<file path="src/rtl/mdu_iterative_pkg.sv">
// -----------------------------------------------------------------------------
// mdu_iterative_pkg
//   Shared types for the iterative multiply/divide unit:
//     alu_op_type  - EX-stage ALU operation code (base ops plus RV M-extension)
//     mdu_state_t  - control FSM states of mdu_iterative
//     XLEN_WIDTH   - default operand/result width
//   Helper functions classify an op as multiply, divide, signed divide or
//   remainder.
// -----------------------------------------------------------------------------
package mdu_iterative_pkg;

   localparam int XLEN_WIDTH = 32;

   typedef enum logic [4:0] {
      ALU_ADD,
      ALU_SUB,
      ALU_SLL,
      ALU_SLT,
      ALU_SLTU,
      ALU_XOR,
      ALU_SRL,
      ALU_SRA,
      ALU_OR,
      ALU_AND,
      ALU_MUL,
      ALU_MULH,
      ALU_MULHSU,
      ALU_MULHU,
      ALU_DIV,
      ALU_DIVU,
      ALU_REM,
      ALU_REMU
   } alu_op_type;

   typedef enum logic [2:0] {
      IDLE,
      MUL,
      DIV,
      FIX,
      DONE
   } mdu_state_t;

   function automatic logic is_mul_op(input alu_op_type o);
      return o inside {ALU_MUL, ALU_MULH, ALU_MULHSU, ALU_MULHU};
   endfunction

   function automatic logic is_div_op(input alu_op_type o);
      return o inside {ALU_DIV, ALU_DIVU, ALU_REM, ALU_REMU};
   endfunction

   function automatic logic is_signed_div_op(input alu_op_type o);
      return o inside {ALU_DIV, ALU_REM};
   endfunction

   function automatic logic is_rem_op(input alu_op_type o);
      return o inside {ALU_REM, ALU_REMU};
   endfunction

endpackage

</file>
<file path="src/rtl/mdu_div_step.sv">
// -----------------------------------------------------------------------------
// mdu_div_step
//   Combinational restoring-division step retiring DIV_BPC quotient bits.
//   The quotient register doubles as the dividend shift register: dividend
//   bits leave at the top while quotient bits enter at the bottom.
// Ports
//   rem_in   in   XLEN  partial remainder (always < divisor)
//   quo_in   in   XLEN  remaining dividend bits / quotient bits so far
//   divisor  in   XLEN  divisor magnitude
//   rem_out  out  XLEN  partial remainder after DIV_BPC steps
//   quo_out  out  XLEN  shift register after DIV_BPC steps
// -----------------------------------------------------------------------------
module mdu_div_step #(
   parameter int XLEN    = 32,
   parameter int DIV_BPC = 1
) (
   input  logic [XLEN-1:0] rem_in,
   input  logic [XLEN-1:0] quo_in,
   input  logic [XLEN-1:0] divisor,
   output logic [XLEN-1:0] rem_out,
   output logic [XLEN-1:0] quo_out
);

   logic [XLEN-1:0] rem_chain [DIV_BPC+1];
   logic [XLEN-1:0] quo_chain [DIV_BPC+1];

   assign rem_chain[0] = rem_in;
   assign quo_chain[0] = quo_in;

   for (genvar gi = 0; gi < DIV_BPC; gi++) begin : g_bit
      logic [XLEN:0] trial;
      logic [XLEN:0] diff;
      logic          fits;

      assign trial = {rem_chain[gi], quo_chain[gi][XLEN-1]};
      assign diff  = trial - {1'b0, divisor};
      // Since rem < divisor, trial < 2*divisor: a clear top bit of the
      // (XLEN+1)-bit difference means no borrow, i.e. trial >= divisor.
      assign fits  = ~diff[XLEN];
      assign rem_chain[gi+1] = fits ? diff[XLEN-1:0] : trial[XLEN-1:0];
      assign quo_chain[gi+1] = {quo_chain[gi][XLEN-2:0], fits};
   end

   assign rem_out = rem_chain[DIV_BPC];
   assign quo_out = quo_chain[DIV_BPC];

endmodule

</file>
<file path="src/rtl/mdu_iterative.sv">
// -----------------------------------------------------------------------------
// mdu_iterative
//   Iterative multiply/divide unit for the EX stage covering MUL, MULH,
//   MULHSU, MULHU, DIV, DIVU, REM and REMU behind one control FSM.
//   Multiply retires MUL_BPC multiplier bits per cycle, divide retires
//   DIV_BPC quotient bits per cycle (restoring, on magnitudes) followed by a
//   sign-fix cycle. Divide-by-zero, signed overflow and non-M ops finish in
//   one cycle without iterating.
//   Optional build macro MDU_EARLY_OUT_EN: multiply leaves its loop as soon
//   as the remaining multiplier bits are all zero.
// Ports
//   clk        in   1      clock
//   reset_n    in   1      synchronous active-low reset
//   flush      in   1      kill in-flight op (wins over in_valid)
//   in_valid   in   1      request valid
//   in_ready   out  1      unit idle and able to accept
//   op         in   alu_op_type operation
//   operand1   in   XLEN   rs1 (multiplicand / dividend)
//   operand2   in   XLEN   rs2 (multiplier / divisor)
//   out_valid  out  1      result valid
//   out_ready  in   1      consumer accepts result
//   result     out  XLEN   result
//   exception  out  1      divide-by-zero, qualified by out_valid
//   busy       out  1      state != IDLE
// -----------------------------------------------------------------------------
module mdu_iterative
   import mdu_iterative_pkg::*;
#(
   parameter int XLEN    = XLEN_WIDTH,
   parameter int MUL_BPC = 4,
   parameter int DIV_BPC = 1
) (
   input  logic            clk,
   input  logic            reset_n,
   input  logic            flush,
   input  logic            in_valid,
   output logic            in_ready,
   input  alu_op_type      op,
   input  logic [XLEN-1:0] operand1,
   input  logic [XLEN-1:0] operand2,
   output logic            out_valid,
   input  logic            out_ready,
   output logic [XLEN-1:0] result,
   output logic            exception,
   output logic            busy
);

   localparam int MUL_ITERS = XLEN / MUL_BPC;
   localparam int DIV_ITERS = XLEN / DIV_BPC;
   localparam int MAX_ITERS = (MUL_ITERS > DIV_ITERS) ? MUL_ITERS : DIV_ITERS;
   localparam int CNT_W     = $clog2(MAX_ITERS) + 1;
   localparam logic [CNT_W-1:0] MUL_CNT_INIT = CNT_W'(MUL_ITERS - 1);
   localparam logic [CNT_W-1:0] DIV_CNT_INIT = CNT_W'(DIV_ITERS - 1);
   localparam logic [XLEN-1:0]  XLEN_MIN     = {1'b1, {(XLEN-1){1'b0}}};

   // ---------------------------------------------------------------- state
   mdu_state_t state_reg, state_next;

   logic [CNT_W-1:0]  cnt_reg;
   logic [2*XLEN-1:0] mcand_reg;
   logic [XLEN-1:0]   mplier_reg;
   logic [2*XLEN-1:0] acc_reg;
   logic [XLEN-1:0]   rem_reg;
   logic [XLEN-1:0]   quo_reg;
   logic [XLEN-1:0]   dvsr_reg;
   logic              mul_low_reg;
   logic              rem_sel_reg;
   logic              neg_q_reg;
   logic              neg_r_reg;
   logic [XLEN-1:0]   result_reg;
   logic              exc_reg;

   // -------------------------------------------------- request decode
   logic              op_mul;
   logic              op_div;
   logic              op_div_signed;
   logic              op_rem;
   logic              div_by_zero;
   logic              div_ovf;
   logic              div_special;
   logic              accept;
   logic              rs1_signed;
   logic              rs2_signed;
   logic [2*XLEN-1:0] mcand_init;
   logic [2*XLEN-1:0] acc_init;
   logic [XLEN-1:0]   op1_mag;
   logic [XLEN-1:0]   op2_mag;

   always_comb begin
      op_mul        = is_mul_op(op);
      op_div        = is_div_op(op);
      op_div_signed = is_signed_div_op(op);
      op_rem        = is_rem_op(op);
      div_by_zero   = (operand2 == '0);
      div_ovf       = op_div_signed && (operand1 == XLEN_MIN) && (operand2 == '1);
      div_special   = op_div && (div_by_zero || div_ovf);
      accept        = (state_reg == IDLE) && in_valid && !flush;

      rs1_signed    = (op == ALU_MULH) || (op == ALU_MULHSU);
      rs2_signed    = (op == ALU_MULH);
      mcand_init    = {{XLEN{rs1_signed & operand1[XLEN-1]}}, operand1};
      // The multiplier is iterated as an unsigned XLEN-bit value; a negative
      // signed multiplier is corrected up front by pre-loading the
      // accumulator with -(multiplicand << XLEN).
      acc_init      = (rs2_signed && operand2[XLEN-1]) ?
                      ('0 - {operand1, {XLEN{1'b0}}}) : '0;

      op1_mag = (op_div_signed && operand1[XLEN-1]) ? (~operand1 + 1'b1) : operand1;
      op2_mag = (op_div_signed && operand2[XLEN-1]) ? (~operand2 + 1'b1) : operand2;
   end

   // ------------------------------------------------ multiplier datapath
   logic [2*XLEN-1:0] pp_terms [MUL_BPC];
   logic [2*XLEN-1:0] pp_sum;
   logic [2*XLEN-1:0] acc_step;
   logic [XLEN-1:0]   mplier_next;
   logic              mul_last;

   for (genvar gi = 0; gi < MUL_BPC; gi++) begin : g_pp
      assign pp_terms[gi] = mplier_reg[gi] ? (mcand_reg << gi) : '0;
   end

   always_comb begin
      pp_sum = '0;
      for (int i = 0; i < MUL_BPC; i++) begin
         pp_sum = pp_sum + pp_terms[i];
      end
   end

   assign acc_step    = acc_reg + pp_sum;
   assign mplier_next = mplier_reg >> MUL_BPC;

`ifdef MDU_EARLY_OUT_EN
   // Leave the loop once no multiplier bits remain to be added.
   assign mul_last = (cnt_reg == '0) || (mplier_next == '0);
`else
   assign mul_last = (cnt_reg == '0);
`endif

   // --------------------------------------------------- divider datapath
   logic [XLEN-1:0] rem_step;
   logic [XLEN-1:0] quo_step;
   logic [XLEN-1:0] fix_result;

   mdu_div_step #(
      .XLEN    (XLEN),
      .DIV_BPC (DIV_BPC)
   ) u_div_step (
      .rem_in  (rem_reg),
      .quo_in  (quo_reg),
      .divisor (dvsr_reg),
      .rem_out (rem_step),
      .quo_out (quo_step)
   );

   always_comb begin
      fix_result = '0;
      if (rem_sel_reg) begin
         fix_result = neg_r_reg ? ('0 - rem_reg) : rem_reg;
      end else begin
         fix_result = neg_q_reg ? ('0 - quo_reg) : quo_reg;
      end
   end

   // -------------------------------------------------------------- FSM
   always_ff @(posedge clk) begin
      if (!reset_n) begin
         state_reg <= IDLE;
      end else begin
         state_reg <= state_next;
      end
   end

   always_comb begin
      state_next = state_reg;
      in_ready   = 1'b0;
      busy       = 1'b1;
      out_valid  = 1'b0;
      case (state_reg)
         IDLE: begin
            in_ready = 1'b1;
            busy     = 1'b0;
            if (in_valid) begin
               if (op_mul) begin
                  state_next = MUL;
               end else if (op_div && !div_special) begin
                  state_next = DIV;
               end else begin
                  state_next = DONE;
               end
            end
         end
         MUL: begin
            if (mul_last) begin
               state_next = DONE;
            end
         end
         DIV: begin
            if (cnt_reg == '0) begin
               state_next = FIX;
            end
         end
         FIX: begin
            state_next = DONE;
         end
         DONE: begin
            out_valid = 1'b1;
            if (out_ready) begin
               state_next = IDLE;
            end
         end
         default: begin
            state_next = IDLE;
         end
      endcase
      if (flush) begin
         state_next = IDLE;
      end
   end

   assign exception = out_valid & exc_reg;
   assign result    = result_reg;

   // ------------------------------------------------- datapath registers
   always_ff @(posedge clk) begin
      if (!reset_n) begin
         cnt_reg     <= '0;
         mcand_reg   <= '0;
         mplier_reg  <= '0;
         acc_reg     <= '0;
         rem_reg     <= '0;
         quo_reg     <= '0;
         dvsr_reg    <= '0;
         mul_low_reg <= 1'b0;
         rem_sel_reg <= 1'b0;
         neg_q_reg   <= 1'b0;
         neg_r_reg   <= 1'b0;
         result_reg  <= '0;
         exc_reg     <= 1'b0;
      end else begin
         case (state_reg)
            IDLE: begin
               if (accept) begin
                  mcand_reg   <= mcand_init;
                  mplier_reg  <= operand2;
                  acc_reg     <= acc_init;
                  rem_reg     <= '0;
                  quo_reg     <= op1_mag;
                  dvsr_reg    <= op2_mag;
                  mul_low_reg <= (op == ALU_MUL);
                  rem_sel_reg <= op_rem;
                  neg_q_reg   <= op_div_signed && (operand1[XLEN-1] ^ operand2[XLEN-1]);
                  neg_r_reg   <= op_div_signed && operand1[XLEN-1];
                  cnt_reg     <= op_mul ? MUL_CNT_INIT : DIV_CNT_INIT;
                  result_reg  <= '0;
                  exc_reg     <= 1'b0;
                  if (op_div && div_by_zero) begin
                     result_reg <= op_rem ? operand1 : '1;
                     exc_reg    <= 1'b1;
                  end else if (div_ovf) begin
                     result_reg <= op_rem ? '0 : operand1;
                  end
               end
            end
            MUL: begin
               acc_reg    <= acc_step;
               mcand_reg  <= mcand_reg << MUL_BPC;
               mplier_reg <= mplier_next;
               cnt_reg    <= cnt_reg - 1'b1;
               if (mul_last) begin
                  result_reg <= mul_low_reg ? acc_step[XLEN-1:0] : acc_step[2*XLEN-1:XLEN];
               end
            end
            DIV: begin
               rem_reg <= rem_step;
               quo_reg <= quo_step;
               cnt_reg <= cnt_reg - 1'b1;
            end
            FIX: begin
               result_reg <= fix_result;
            end
            default: begin
            end
         endcase
      end
   end

endmodule

</file>
<file path="config.mk">
export PLATFORM = asap7
export DESIGN_NAME = mdu_iterative
export DESIGN_NICKNAME = d
export VERILOG_FILES = /design/src/rtl/mdu_iterative_pkg.sv /design/src/rtl/mdu_div_step.sv /design/src/rtl/mdu_iterative.sv
export SDC_FILE = /design/constraint.sdc
export NUM_CORES = 2
export LEC_CHECK = 0
export BUFFER_PORTS_ARGS = -buffer_cell BUFx2_ASAP7_75t_R
export CAP_MARGIN = 15
export CORE_ASPECT_RATIO = 1.4
export CORE_MARGIN = 1
export CORE_UTILIZATION = 54
export CORNER = TC
export CTS_CLUSTER_SIZE = 40
export DETAILED_ROUTE_END_ITERATION = 8
export GPL_TIMING_DRIVEN = 0
export PLACE_DENSITY = 0.78
export SYNTH_ARGS = -nofsm -noshare
export SYNTH_HDL_FRONTEND = slang
export SYNTH_SLANG_ARGS = --single-unit
</file>
<file path="constraint.sdc">
# times in ps, capacitances in fF
create_clock -name clk -period 823 [get_ports clk]
set_input_delay 164.6 -clock clk [delete_from_list [all_inputs] [get_ports clk]]
set_output_delay 164.6 -clock clk [all_outputs]
set_load 2 [all_outputs]
</file>
==> summary.txt <==
Run status
  – Outcome: complete, no violations

Floorplan
  – Die span in x: about 26 µm
  – I/O pins: 110
  – Initial Util: between 50% and 60%
  – Row cnt: between 100 and 150
  – Full die area: around 920 µm²
  – Core area: slightly below 800 µm²
  – Die Y-Extent: 35.4 µm

Worst setup path
  – Worst r2r src: mplier_reg[2]$_SDFFE_PN0P_
  – Max stage delay on crit path: 65 ps
  – Cell Chain, Critical Path: BUFx6f > BUFx12f > OR2x2 > FAx1 > FAx1 > INVx1 > FAx1 > OR2x2 > INVx2 > FAx1 > MAJx2 > AOI211x1 > AOI21x1 > OA211x2 > OA21x2 > OA21x2 > OA21x2 > XNOR2x2 > OA211x2 > OR4x1 > OA211x2
  – Critical Path Source: mplier_reg[2]$_SDFFE_PN0P_
  – Crit path required time: between 900 and 1000 ps
  – Startpoint types: register
  – Cell mode on critical path: FAx1
  – CP arrival: between 800 and 900 ps
  – FF-to-FF End: result[17]$_SDFFE_PN0P_
  – Max FO, Critical Path: 7
  – Crit-path slowest cell: FAx1
  – Buf/Inv on CP: 4
  – Kind of cell adding the most delay to the critical path: compound AO/OA/AOI/OAI gates
  – Reg-to-reg slack, setup: between 6 and 7 ps
  – Setup CP Type: reg -> reg
  – R2r worst-path depth: 21
  – Crit. End Element: register

CTS
  – CTS sink count: 302
  – Cts hold-fix bufs: 0
  – Num CTS Buffers: 19
  – Clock latency on the worst-skew pair: approximately 95 ps
  – Worst-path clk slew: roughly 18 ps
  – Clock Tree Buf Depth: 3
  – CTS tree: done
  – CTS H-tree lvls: 1
  – CTS Root Cell: BUFx8

Final layout
  – Share of layout cells above drive strength 1: about 44%
  – Final Instance Area: about 460 µm²
  – Commonest non-fill, non-tap cell in the layout: BUFx2
  – Commonest cells after routing, fill and taps aside: 329 x BUFx2, 320 x INVx1, 302 x DFFHQNx1
  – Nets: roughly 3900
  – Fin util: 58.3%
  – Number of fill cells: just over 4000
  – Syn-to-layout area delta: 6.86%
  – ANT cells: 0

Synth
  – Yosys cell types: 40
  – Ranking of synthesized cells by area: DFFHQNx1 20%, FAx1 8.8%, XNOR2x2 5.7%
  – Main flop type after synthesis: DFFHQNx1
  – Avg Inst Size Synth: 0.124 µm²
  – Register area share after synthesis: 20.4%
  – Synth Instances: approximately 3500
  – #FFs+latches synth: between 300 and 400
  – Yosys warning total: 1
  – Post-synth top area cell: DFFHQNx1
  – Synthesized area: about 430 µm²
  – Synthesized Nets: between 3000 and 4000
  – Synth async-reset ratio: 0%
  – Yosys top cell area share: roughly a fifth

STA
  – Fin crit share: between 90% and 100%
  – Clk_skew: about 11 ps
  – RSZ-0062 raised after global routing: true
  – Slew at the pin closest to its max-slew limit: between 100 and 150 ps
  – Fin Hold WS: 57.4 ps
  – Rel. slew slack: ~60%
  – TNS Setup: 0 ps
  – Fmax: roughly 1.2 GHz
  – Slew Limit Fails: 0
  – Final WS setup: 6.83 ps
  – # setup viols final: 0
  – Final min period: between 800 and 900 ps
  – Final hold vios: 0

Route
  – DR vias/cell: approximately 8.7
  – DRT iter0 DRCs: roughly 880
  – Total wire length: between 10000 and 15000 µm
  – WL/cell: 3.20 µm
  – Via count: roughly 34000
  – Residual DRC: 0
  – DR pass1 iterations: 4
  – Post-route ant nets: 0

Placement
  – Hpwl dp: a little over 10000 µm
  – Port buffer count: 96
  – Dpl cell area: about 450 µm²
  – Pre-CTS setup slack: -68.3 ps
  – GP Congestion: around 0.7

Worst hold path
  – Worst Hold Launch: mplier_reg[6]$_SDFFE_PN0P_
  – Worst hold endpoint: mplier_reg[6]$_SDFFE_PN0P_
  – Hold Path Stages: 1
  – HP Class: reg -> reg

Global route
  – First-pass GRT wire length: ~18000 µm
  – GR Util All Layers: ~16%
  – Largest net degree at the start of global routing: 27
  – Vias in the first global route: 30600
  – Overflow after GRT: 0

Run
  – Max-cap viol count: 0

Power and ir drop
  – Worst vdd ir: 1930 µV
  – LEAKAGE: 449 nW
  – Pwr dens: approximately 3900 mW/mm²
kinds of logic after synthesis:
group,count (synthesis),share of synthesized area [%]
flops,302,20.4
buf+inv,564,7.40
xor+xnor,295,11.0
compound gates,964,26.7
simple gates,1093,23.0
fa+ha+maj,273,11.5
layout make-up:
cell class                 count  area [µm²]  share of cell area, %
clock buffer                  26        7.29                   1.58
tap                          246        7.17                   1.56
multi-input combinational   2625         311                   67.5
buffer                       243        18.5                   4.01
sequential                   302        88.1                   19.1
inverter                     321        14.1                   3.05
clock inverter                 7        1.43                  0.310
timing repair buffer         165        13.1                   2.84
power by group:
part / total [mW] / switching (mW) / internal, mW
logic: 0.835 / 0.468 / 0.367
registers: 0.586 / 0.0641 / 0.521
clock network: 0.371 / 0.177 / 0.194
synth_stat cells, drive strengths merged (32+ instances only):
master	count
MAJ	87
NAND2	194
OA21	208
AO221	56
AND4	44
XOR2	142
OR4	32
AND2	172
INV	321
AOI211	97
AO32	55
AO21	181
OAI22	55
OAI21	57
XNOR2	153
BUF	243
NOR2	192
OA211	188
FA	186
DFFHQN	302
OR2	215
AND3	105
OR3	92
worst reg2reg max path: stages, from the launching register on:
cell,delay [ps]
DFFHQNx1,59
BUFx6f,29
BUFx12f,24
OR2x2,27
FAx1,65
FAx1,57
INVx1,21
FAx1,55
OR2x2,34
INVx2,9
FAx1,31
MAJx2,39
AOI211x1,28
AOI21x1,38
OA211x2,40
OA21x2,30
OA21x2,34
OA21x2,26
XNOR2x2,38
OA211x2,37
OR4x1,46
OA211x2,40
how the worst max path moves through the flow:
| stage | to | slack, ps | cells past startpoint |
|---|---|---|---|
| 3_3_place_gp | result[17]$_SDFFE_PN0P_ | -58 | 21 |
| 6_report | result[17]$_SDFFE_PN0P_ | 7 | 21 |
| 3_5_place_dp | result[17]$_SDFFE_PN0P_ | -68 | 20 |
| 2_1_floorplan | result[17]$_SDFFE_PN0P_ | 63 | 21 |
| 4_1_cts | result[10]$_SDFFE_PN0P_ | 0.2 | 18 |
| 5_1_grt | result[17]$_SDFFE_PN0P_ | -11 | 21 |
timing repair:
action | CTS | global route
pin swaps | 26 | 31
gates resized for setup | 9 | 12
setup buffers | 36 | 32
cloned | 0 | 1
setup endpoints to repair | 42 | 10
per-layer routing:
metal	GRT usage, %	wire, µm	up-vias
M2	31.0	3500	19000
M5	8.26	1080	8
M7	0.156	27	-
M6	0	0	8
M4	2.70	1450	442
M3	35.3	6520	2782
M1	-	-	12000
metrics by stage:
step	total power, mW	std cells
4_1_cts	1.77	3902
3_3_place_gp	1.39	3833
5_1_grt	1.83	3935
2_1_floorplan	1.25	3491
3_5_place_dp	1.39	3833
6_report	1.79	3935
No activity file was read; power rests on OpenSTA's default activity.
